`src/rtl/m2m_pkg.sv`:
```
`default_nettype none
// ============================================================================
//  Module      : m2m_pkg
//  Description : Shared types and constants for the memory-to-memory
//                transfer controller (state encoding, default widths, depth).
//  Revision    : 1.0 - initial release
// ============================================================================
package m2m_pkg;

  // Default datapath geometry
  localparam int M2M_DATA_W = 8;
  localparam int M2M_ADDR_W = 3;

  // Controller states, binary encoded
  typedef enum logic [2:0] {
    IDLE  = 3'd0,
    CLEAR = 3'd1,
    READ  = 3'd2,
    WRITE = 3'd3,
    DONE  = 3'd4
  } state_e;

  // Plain-vector aliases so state registers stay legacy-compatible logic
  localparam logic [2:0] ST_IDLE  = IDLE;
  localparam logic [2:0] ST_CLEAR = CLEAR;
  localparam logic [2:0] ST_READ  = READ;
  localparam logic [2:0] ST_WRITE = WRITE;
  localparam logic [2:0] ST_DONE  = DONE;

  // Transfer length for a given address width
  function automatic int m2mDepth(input int addrW);
    return 1 << addrW;
  endfunction

endpackage : m2m_pkg
`default_nettype wire

```
`src/rtl/m2m_transfer_ctrl.sv`:
```
`default_nettype none
// ============================================================================
//  Module      : m2m_transfer_ctrl
//  Description : Control FSM copying memory A into memory B word by word.
//                Drives counterA/counterB clear and increment, memory B
//                write strobe and data. All control outputs are registered.
//  Config      : M2M_COMPARE_EN - when defined, a word is only written to B
//                if it is the first word of the transfer or strictly greater
//                (unsigned) than the last word written.
//  Revision    : 1.0 - initial release
// ============================================================================
module m2m_transfer_ctrl
  import m2m_pkg::*;
#(
  parameter int DATA_W = M2M_DATA_W,
  parameter int ADDR_W = M2M_ADDR_W
) (
  input  logic              clock,
  input  logic              Reset_n,
  input  logic              Start,
  input  logic [DATA_W-1:0] DataA,
  input  logic [ADDR_W-1:0] AddrA,
  output logic              ClrCnt,
  output logic              IncA,
  output logic              IncB,
  output logic              WEB,
  output logic [DATA_W-1:0] DataB,
  output logic              Busy,
  output logic              Done,
  output logic [ADDR_W:0]   WrCount
);

  localparam int                c_DEPTH     = m2mDepth(ADDR_W);
  localparam logic [ADDR_W-1:0] c_LAST_ADDR = ADDR_W'(c_DEPTH - 1);

  logic [2:0]        r_state;
  logic [2:0]        w_nextState;
  logic [DATA_W-1:0] r_dataQ;
  logic [ADDR_W:0]   r_wrCount;
  logic              w_keepNext;

  logic r_clrCnt;
  logic r_incA;
  logic r_incB;
  logic r_web;
  logic r_busy;
  logic r_done;

`ifdef M2M_COMPARE_EN
  logic [DATA_W-1:0] r_lastQ;
  logic              r_firstQ;

  // Decided while in READ, for the word about to be latched into data_q
  assign w_keepNext = r_firstQ | (DataA > r_lastQ);

  // Track the last word written and whether anything has been written yet
  always_ff @(posedge clock) begin
    if (!Reset_n) begin
      r_lastQ  <= '0;
      r_firstQ <= 1'b0;
    end else if (r_state == ST_CLEAR) begin
      r_firstQ <= 1'b1;
    end else if (r_state == ST_WRITE && r_web) begin
      r_lastQ  <= r_dataQ;
      r_firstQ <= 1'b0;
    end
  end
`else
  assign w_keepNext = 1'b1;
`endif

  // Next-state decode; terminal count taken from counterA before it wraps
  always_comb begin
    w_nextState = r_state;
    case (r_state)
      ST_IDLE:  w_nextState = Start ? ST_CLEAR : ST_IDLE;
      ST_CLEAR: w_nextState = ST_READ;
      ST_READ:  w_nextState = ST_WRITE;
      ST_WRITE: w_nextState = (AddrA == c_LAST_ADDR) ? ST_DONE : ST_READ;
      ST_DONE:  w_nextState = ST_IDLE;
      default:  w_nextState = ST_IDLE;
    endcase
  end

  // State register, read-data latch and written-word counter
  always_ff @(posedge clock) begin
    if (!Reset_n) begin
      r_state   <= ST_IDLE;
      r_dataQ   <= '0;
      r_wrCount <= '0;
    end else begin
      r_state <= w_nextState;
      if (r_state == ST_READ) begin
        r_dataQ <= DataA;
      end
      if (r_state == ST_IDLE && Start) begin
        r_wrCount <= '0;
      end else if (r_state == ST_WRITE && r_web) begin
        r_wrCount <= r_wrCount + 1'b1;
      end
    end
  end

  // Outputs registered from the next state so each is a clean flop output
  always_ff @(posedge clock) begin
    if (!Reset_n) begin
      r_clrCnt <= 1'b0;
      r_incA   <= 1'b0;
      r_incB   <= 1'b0;
      r_web    <= 1'b0;
      r_busy   <= 1'b0;
      r_done   <= 1'b0;
    end else begin
      r_clrCnt <= (w_nextState == ST_CLEAR);
      r_incA   <= (w_nextState == ST_WRITE);
      r_incB   <= (w_nextState == ST_WRITE) && w_keepNext;
      r_web    <= (w_nextState == ST_WRITE) && w_keepNext;
      r_busy   <= (w_nextState == ST_CLEAR) || (w_nextState == ST_READ) ||
                  (w_nextState == ST_WRITE);
      r_done   <= (w_nextState == ST_DONE);
    end
  end

  assign ClrCnt  = r_clrCnt;
  assign IncA    = r_incA;
  assign IncB    = r_incB;
  assign WEB     = r_web;
  assign DataB   = r_dataQ;
  assign Busy    = r_busy;
  assign Done    = r_done;
  assign WrCount = r_wrCount;

endmodule : m2m_transfer_ctrl
`default_nettype wire

```
`config.mk`:
```
export PLATFORM = asap7
export DESIGN_NAME = m2m_transfer_ctrl
export DESIGN_NICKNAME = d
export VERILOG_FILES = /design/src/rtl/m2m_pkg.sv /design/src/rtl/m2m_transfer_ctrl.sv
export SDC_FILE = /design/constraint.sdc
export NUM_CORES = 1
export LEC_CHECK = 0
export ABC_AREA = 1
export BUFFER_PORTS_ARGS = -buffer_cell BUFx3_ASAP7_75t_R
export CAP_MARGIN = 10
export CORE_MARGIN = 2
export CORE_UTILIZATION = 45
export CORNER = BC
export DETAILED_ROUTE_END_ITERATION = 16
export GPL_TIMING_DRIVEN = 1
export PLACE_DENSITY_LB_ADDON = 0.12
export SLEW_MARGIN = 5
export SYNTH_ARGS = -nofsm -noshare
export SYNTH_HDL_FRONTEND = slang
export SYNTH_SLANG_ARGS = --single-unit
```
`constraint.sdc`:
```
# times in ps, capacitances in fF
create_clock -name clock -period 190 [get_ports clock]
set_input_delay 9.5 -clock clock [delete_from_list [all_inputs] [get_ports clock]]
set_output_delay 9.5 -clock clock [all_outputs]
set_load 3 [all_outputs]
```
==> results of run 1 <==
-- layer usage --
| metal | GRT usage (%) | share of wire (%) | vias up |
|---|---|---|---|
| M1 | - | - | 395 |
| M4 | 2.00 | 8.2 | 23 |
| M7 | 0 | 0 | - |
| M6 | 0 | 0 | 0 |
| M3 | 7.24 | 51 | 54 |
| M2 | 6.46 | 34 | 454 |
| M5 | 1.60 | 5.8 | 0 |
-- flip-flops by register name, summed over array words and instances (netlist names) --
signal	cells
Busy	1
ClrCnt	1
DataB	8
WEB	1
WrCount	4
r_state	3
-- cell usage in the layout (no fill, tap or decap), drive strengths merged, types with 3 or more instances in the layout --
cell type	Yosys	layout
AND3	10	10
BUF	6	40
INV	22	22
AND2	3	3
NAND2	17	17
AOI21	4	4
OR4	8	8
DFFHQN	18	18
NOR2	6	6
OAI21	3	3
-- power by group through the flow --
stage	clock, mW	sequential [mW]	combinational, mW
after floorplan	0	0.166	0.0463
after global placement	0	0.168	0.0683
after detailed placement	0	0.168	0.0688
after CTS	0.0651	0.162	0.0707
after global routing	0.0685	0.163	0.0733
final	0.0632	0.162	0.0700
-- logic make-up (layout without fill, tap and decap cells) --
family	after synthesis	after routing
AO/OA/AOI/OAI	10	10
XOR/XNOR	1	1
buffers and inverters	28	62
flip-flops	18	18
AND/OR/NAND/NOR	47	47
-- cell type report --
class | instances | share of cell area [%]
sequential | 18 | 31.9
multi-input combinational | 58 | 34.4
inverter | 22 | 6.57
tap | 36 | 6.39
clock buffer | 3 | 1.33
timing repair buffer | 37 | 19.3
-- how the worst max path moves through the flow --
stage / startpoint / to / slack, ps / depth (start not counted)
after CTS: r_state[2]$_SDFF_PN0_ / DataB[7]$_SDFFE_PN0P_ / 20 / 4
final: r_state[2]$_SDFF_PN0_ / DataB[7]$_SDFFE_PN0P_ / 21 / 4
after detailed placement: r_state[2]$_SDFF_PN0_ / DataB[7]$_SDFFE_PN0P_ / 19 / 4
after floorplan: r_state[0]$_SDFF_PN0_ / DataB[0]$_SDFFE_PN0P_ / 40 / 5
after global placement: r_state[2]$_SDFF_PN0_ / DataB[0]$_SDFFE_PN0P_ / 20 / 4
after global routing: r_state[2]$_SDFF_PN0_ / DataB[7]$_SDFFE_PN0P_ / 15 / 4
-- stage by stage --
stage                     power (mW)  std cells  utilization (%)  setup WS [ps]  hold slack [ps]
final                          0.295        174             65.2           21.1             4.85
after global routing           0.304        174             65.2           15.0             4.09
after CTS                      0.298        174             65.2           20.3             4.26
after detailed placement       0.236        167             63.2           18.7             29.5
after global placement         0.236        167             63.2           19.9             29.3
after floorplan                0.213        104                -           39.9             12.7
-- worst reg2reg max path: cells and delay by family, from the launching register on --
kind,cells,stage delay (ps)
simple gates,3,83
flops,1,67
buf+inv,1,13
-- synth_stat cells, drive strengths merged --
master | count | share of area, %
BUF | 6 | 4.6
OAI21 | 3 | 2.8
AO21 | 2 | 1.4
AND4 | 1 | 0.81
AOI21 | 4 | 3.7
AND2 | 3 | 2.1
OR3 | 1 | 0.70
AND3 | 10 | 7.9
OR4 | 8 | 6.5
OA211 | 1 | 0.93
NAND2 | 17 | 12
AND5 | 1 | 0.93
INV | 22 | 8.6
NOR2 | 6 | 4.2
XOR2 | 1 | 1.3
DFFHQN | 18 | 42
==> results.yml, run 1 <==
run_status:
  status: "finished clean"
power:
  p_per_area_nw_per_um2: 18000
  seqPwrFrac_pct: 54.9
  power.switching_mw: 0.0823
  clockPowerShare_pct: 21.4
  leakage_nw: 10.3
  power_frac_comb_pct: 23.7
  netSwitchingFraction_pct: 27.9
  ir_worst_vdd_uv: 7440
  internal_power_mw: 0.213
worst_hold_path:
  hold_path_end: "ClrCnt$_SDFF_PN0_"
  min_from: "Start"
  hp-class: "in -> reg"
  hold_depth: 3
setup_path:
  reg2reg_depth: 4
  r2r-start: "r_state[2]$_SDFF_PN0_"
  arrival_ps: 194
  crit_fanout: 10
  timing.rr.end: "DataB[7]$_SDFFE_PN0P_"
  crit_slowest_cell: "DFFHQNx1"
  rrSetupSlack_ps: 21
  criticalPathCategory: "reg -> reg"
  cp_top_family: "simple AND/OR/NAND/NOR gates"
  cp_num_buf_inv: 1
  required_ps: 215
  startpoint_type: "flop"
  endpoint_kind: "flop"
  max_stage_delay_ps: 67
  cp_cell_sequence: "INVx8, OR3x1, NAND2x1, AND3x2"
timing:
  hold_viol_final: 0
  post-route-period-util_pct: 88.9
  fin_worst_skew_ps: 2.01
  max_freq_mhz: 5920
  rsz0062_at_grt: "false"
  worstMarginPinSlew_ps: 68.0
  report.final.slew_viol_count: 0
  finalCriticalPeriod_ps: 169
  maxSlewHeadroom_pct: 78.7
  finalSetupViolCount: 0
  tns_ps: 0
placement:
  dpl.hpwl_um: 203
  place.gp.congestion: 0.513
  numPortBuffers: 31
  dpl-instance-area_sq_um: 15.9
clocking:
  clk_latency_ps: 32
  htreeDepth: 1
  hold_buffers: 4
  cts.clk_slew.worst_paths_ps: 21
  numCtsBuffers: 3
  cts-root-buf: "BUFx2"
  cts_tree: "built"
  clockBufferDepth: 2
  cts_resized: 0
  postCtsSetupRepairBufs: 0
  cts.sinks: 18
die:
  start_util_pct: 49.9
  die_w_um: 9.28
  ios: 32
  die_area_sq_um: 86.2
  core_sq_um: 25.2
  die_h_um: 9.28
  num_rows: 18
route:
  drtPass1Iterations: 2
  wirelength_um: 243
  via_count: 926
  drcViolationCount: 0
  ant_nets: 0
  wirelength_m2_um: 83
  wl_m3_um: 125
  avgRoutedWirePerCell_um: 1.40
  dr_wl_m4_um: 20
  vias_per_cell: 5.32
  dr.first_iter.drc_count: 32
synthesis:
  synthAdderAreaFrac_pct: 0
  synth_simple_gate_area_share_pct: 34.9
  synth_area_sq_um: 12.6
  synth_comb_area_leader: "simple AND/OR/NAND/NOR gates"
  ys_types: 20
  ys_warn_count: 1
  synth_compound_area_share_pct: 8.82
  synth_xor_area_share_pct: 1.28
  seq_area_frac_synth_pct: 41.8
  postSynthAreaPerCell_sq_um: 0.121
  synth_seq_cells: 18
  syn_inst: 104
  synthesis.nets: 118
global_routing:
  overflow: 0
  grt_use_total_pct: 3.55
  grt_pass1_wl_um: 404
  grt_pass1_vias: 907
  grt_start_max_net_pins: 14
layout:
  area_growth_pct: 30.7
  n_antenna_cell: 0
  final_area_sq_um: 16.4
  nFillCells: 149
  regArea_sq_um: 5.25
  multi_input_area_sq_um: 5.66
  layout.nets: 154
  drive_gt1_share_pct: 39.9
flow_run:
  drv_cap: 0
Power figures use the tool's default switching activity.
==> run 2: changes to the inputs <==
Settings changed: SETUP_SLACK_MARGIN set to 50.0.
==> run 2 against run 1 <==
Effect of this change: design area up 6.6%; sequential cell count stayed put; core utilization rose by 4.3 points; clock-buffer cell count is 1 higher; non-clock buffer count grew 8; die area did not move; via count is 0.54% higher; setup slack better by 26 ps; fmax increased by 18%; global-route usage rose by 0.17 points; final cell count up 5.2%.
==> results.yml, run 2 (synthesized netlist as in run 1, its figures left out) <==
setup_path:
  rrSetupSlack_ps: 47
  cp_num_buf_inv: 2
  cp_top_family: "simple AND/OR/NAND/NOR gates"
  endpoint_kind: "flop"
  required_ps: 219
  crit_fanout: 8
  criticalPathCategory: "reg -> reg"
  startpoint_type: "flop"
  reg2reg_depth: 5
  crit_slowest_cell: "DFFHQNx2"
  r2r-start: "r_state[2]$_SDFF_PN0_"
  timing.rr.end: "DataB[0]$_SDFFE_PN0P_"
  arrival_ps: 172
  cp_cell_sequence: "BUFx6f, INVx8, OR3x2, NAND2x1, AND3x2"
  max_stage_delay_ps: 47
clocking:
  htreeDepth: 1
  cts.clk_slew.worst_paths_ps: 24
  cts.sinks: 18
  cts_tree: "built"
  numCtsBuffers: 3
  clockBufferDepth: 2
  clk_latency_ps: 34
  cts-root-buf: "BUFx2"
flow_run:
  drv_cap: 0
timing:
  report.final.slew_viol_count: 0
  post-route-period-util_pct: 75.4
  max_freq_mhz: 6980
  hold_viol_final: 0
  setup_ws_ps: 46.8
  hold_slack_ps: 6.81
  fin_worst_skew_ps: 2.29
  tns_ps: 0
  worstMarginPinSlew_ps: 37.3
  rsz0062_at_grt: "true"
  finalSetupViolCount: 0
  finalCriticalPeriod_ps: 143
  maxSlewHeadroom_pct: 88.3
route:
  wirelength_um: 262
  dr.first_iter.drc_count: 25
  via_count: 931
  vias_per_cell: 5.09
  drtPass1Iterations: 4
  drcViolationCount: 0
  ant_nets: 0
  avgRoutedWirePerCell_um: 1.43
power:
  ir_worst_vdd_uv: 7090
  p_per_area_nw_per_um2: 18100
  leakage_nw: 11.8
  total_power_mw: 0.316
layout:
  n_antenna_cell: 0
  final_cell_mix: "BUFx3 (38), INVx1 (18), NAND2x1 (17)"
  nFillCells: 128
  layout_commonest_cell: "BUFx3"
  layout.nets: 162
  drive_gt1_share_pct: 48.3
  area_growth_pct: 39.3
  largest_reg_flops: 8
  utilization_pct: 69.5
die:
  core_sq_um: 25.2
  ios: 32
  start_util_pct: 49.9
  num_rows: 18
  die_h_um: 9.28
  die_area_sq_um: 86.2
  die_w_um: 9.28
placement:
  numPortBuffers: 31
  post-place-ws_ps: 30.6
  place.gp.congestion: 0.505
  dpl.hpwl_um: 203
worst_hold_path:
  hp-class: "in -> reg"
  hold_path_end: "r_state[2]$_SDFF_PN0_"
  min_from: "AddrA[0]"
  hold_depth: 4
global_routing:
  grt_pass1_wl_um: 419
  grt_use_total_pct: 3.72
  overflow: 0
  grt_pass1_vias: 921
  grt_start_max_net_pins: 14
run_status:
  status: "finished clean"
run 2: cell count changes in the layout (fill, tap and decap cells not counted), sizes merged:
cell / delta
BUF: +9
run 2: layout make-up:
cell class              instances  area (sq um)  area share [%]
well taps                      36          1.05            5.99
clock buffers                   4         0.335            1.92
repair buffers                 45          3.98            22.7
multi-input cells              58          5.73            32.7
flip-flops and latches         18          5.29            30.2
inverters                      22          1.12            6.41
run 2: what timing repair did:
action                                  in CTS  in global routing
gates resized for setup                      3                  4
pin swaps                                    4                  3
endpoints found under the setup margin      13                 12
hold buffers                                 5                  0
hold endpoints to repair                    15                  0
setup buffers                                7                  0
run 2: worst max-delay path by stage:
| stage | startpoint | to | slack, ps | cells past startpoint |
|---|---|---|---|---|
| 4_1_cts | r_state[2]$_SDFF_PN0_ | DataB[0]$_SDFFE_PN0P_ | 47 | 5 |
| 3_3_place_gp | r_state[0]$_SDFF_PN0_ | DataB[4]$_SDFFE_PN0P_ | 32 | 4 |
| 2_1_floorplan | r_state[0]$_SDFF_PN0_ | DataB[0]$_SDFFE_PN0P_ | 47 | 5 |
| 6_report | r_state[2]$_SDFF_PN0_ | DataB[0]$_SDFFE_PN0P_ | 47 | 5 |
| 5_1_grt | r_state[2]$_SDFF_PN0_ | DataB[2]$_SDFFE_PN0P_ | 44 | 5 |
| 3_5_place_dp | r_state[0]$_SDFF_PN0_ | DataB[0]$_SDFFE_PN0P_ | 31 | 4 |
run 2: worst reg2reg max path: stages, from the launching register on:
cell and delay (ps):
DFFHQNx2 47, BUFx6f 16, INVx8 5, OR3x2 36, NAND2x1 13, AND3x2 21
run 2: layer usage:
layer  global-route usage, %  wire, um  vias to the layer above
M1                         -         -                      412
M2                      7.19       102                      456
M3                      6.93       121                       41
M4                      1.96        23                       22
M5                      2.21        15                        0
M6                         0         0                        0
M7                         0         0                        -
run 2: report_power, final:
part           switching (mW)  total (mW)  internal (mW)
clock                  0.0477      0.0818         0.0341
sequential            0.00725       0.162          0.155
combinational          0.0343      0.0722         0.0379
run 2: per-stage QoR:
stage | instance area (sq um) | cells
floorplan | 12.7 | 104
global placement | 16.0 | 167
detailed placement | 16.0 | 167
CTS | 17.4 | 183
global route | 17.5 | 183
finish | 17.5 | 183
==> run 3: changes to the inputs <==
Clock period 190 ps to 140 ps, I/O delays scaled along.
==> run 3 against run 2 <==
Effect of this change: the flow now finishes with violations (negative hold slack); sequential power increased by 35%; clock skew is essentially flat; total power grew 43%; routed wire length is 11% higher; first-iteration DRC count fell by 48%; design area is 14% higher; critical path type unchanged; critical endpoint is now DataB[4]$_SDFFE_PN0P_.
==> results.yml, run 3 (synthesized netlist as in run 1, its figures left out) <==
run_status:
  status: "finished, violations left"
  violations: "negative hold slack"
layout:
  utilization_pct: 79.2
  final_cells: 202
  largest_reg_flops: 8
  area_growth_pct: 58.8
  drive_gt1_share_pct: 57.2
  multi_input_area_sq_um: 5.89
  layout_commonest_cell: "BUFx3"
  regArea_sq_um: 5.28
  final_cell_mix: "BUFx3 (49), DFFHQNx1 (16), NAND2x1 (15)"
  layout.nets: 181
  nFillCells: 134
  n_antenna_cell: 0
global_routing:
  grt_start_max_net_pins: 14
  grt_pass1_wl_um: 463
  grt_pass1_vias: 1035
  grt_use_total_pct: 4.03
  overflow: 0
setup_path:
  criticalPathCategory: "reg -> reg"
  required_ps: 166
  endpoint_kind: "flop"
  crit_fanout: 8
  arrival_ps: 166
  startpoint_type: "flop"
route:
  dr_wl_m4_um: 27
  dr.first_iter.drc_count: 13
  via_count: 1074
  wirelength_um: 291
  drcViolationCount: 0
  avgRoutedWirePerCell_um: 1.44
  wirelength_m2_um: 107
  dr.max_layer_used: "M5"
  vias_per_cell: 5.32
  wl_m3_um: 140
  drtPass1Iterations: 2
  ant_nets: 0
timing:
  hold_viol_final: 12
  tns_ps: 0
  max_freq_mhz: 7170
  post-route-period-util_pct: 99.6
  finalSetupViolCount: 0
  rsz0062_at_grt: "true"
  fin_worst_skew_ps: 2.32
  report.final.slew_viol_count: 0
  finalCriticalPeriod_ps: 139
  setup_ws_ps: 0.520
  hold_slack_ps: -7.03
  worstMarginPinSlew_ps: 38.0
  maxSlewHeadroom_pct: 88.1
clocking:
  clockBufferDepth: 2
  cts.clk_slew.worst_paths_ps: 23
  cts-root-buf: "BUFx2"
  hold_buffers: 3
  htreeDepth: 1
  clk_latency_ps: 33
  numCtsBuffers: 3
  cts.sinks: 18
  cts_tree: "built"
power:
  ir_worst_vdd_uv: 8890
  total_power_mw: 0.452
  leakage_nw: 15.4
  p_per_area_nw_per_um2: 22700
die:
  start_util_pct: 49.9
  num_rows: 18
  core_sq_um: 25.2
  die_w_um: 9.28
  die_h_um: 9.28
  ios: 32
  die_area_sq_um: 86.2
placement:
  post-place-ws_ps: -0.0276
  place.gp.congestion: 0.506
  dpl.hpwl_um: 214
  dp.cells: 177
  numPortBuffers: 31
worst_hold_path:
  hp-class: "in -> reg"
flow_run:
  drv_cap: 0
-- run 3: cell types whose count changed in the layout (fill, tap and decap cells not counted), moves of 2 or more --
cell | previous run | this run
INVx1 | 18 | 14
BUFx6f | 2 | 11
NAND2x2 | 0 | 2
NAND2x1 | 17 | 15
BUFx2 | 8 | 6
INVx2 | 2 | 6
BUFx3 | 38 | 49
-- run 3: routing by layer --
metal	vias to the layer above	GRT usage, %
M1	450	-
M6	0	0
M3	62	7.80
M2	541	8.14
M4	21	1.86
M7	-	0
M5	0	1.89
-- run 3: through the flow --
stage | hold WS [ps] | cell area, sq um
finish | -7.03 | 20.0
global route | -7.51 | 20.0
CTS | -7.78 | 19.3
detailed placement | 27.4 | 17.1
global placement | 27.0 | 17.1
floorplan | 10.2 | 12.7
-- run 3: worst paths after layout --
| kind | from | end | slack [ps] | depth (start not counted) |
|---|---|---|---|---|
| hold reg to reg | DataB[4]$_SDFFE_PN0P_ | DataB[4]$_SDFFE_PN0P_ | 56 | 3 |
| setup / recovery | r_state[2]$_SDFF_PN0_ | DataB[4]$_SDFFE_PN0P_ | 0.5 | 6 |
| hold / removal | Reset_n | DataB[0]$_SDFFE_PN0P_ | -7 | 2 |
| setup reg to reg | r_state[2]$_SDFF_PN0_ | DataB[4]$_SDFFE_PN0P_ | 0.5 | 6 |
-- run 3: report_power, final --
part	switching (mW)	internal, mW	total (mW)
Sequential	0.00870	0.210	0.219
Clock	0.0623	0.0463	0.109
Combinational	0.0549	0.0697	0.125
Total	0.126	0.326	0.452
-- run 3: layout make-up --
cell class | instances | area share [%]
Clock buffer | 4 | 1.68
Timing Repair Buffer | 64 | 31.2
Sequential cell | 18 | 26.4
Tap cell | 36 | 5.26
Multi-Input combinational cell | 58 | 29.5
Inverter | 22 | 5.92
-- run 3: worst max-delay path, stage by stage (launching register included) --
cell      delay (ps)
DFFHQNx1          41
BUFx6f            17
INVx8              5
OR3x1             21
BUFx6f            18
NAND2x1           10
AND3x2            20
-- run 3: timing repair --
action / CTS / global route
hold endpoints to repair: 13 / 12
resized for setup: 14 / 5
setup buffers: 13 / 5
pin swaps: 6 / 4
gates cloned: 0 / 0
endpoints found under the setup margin: 36 / 36
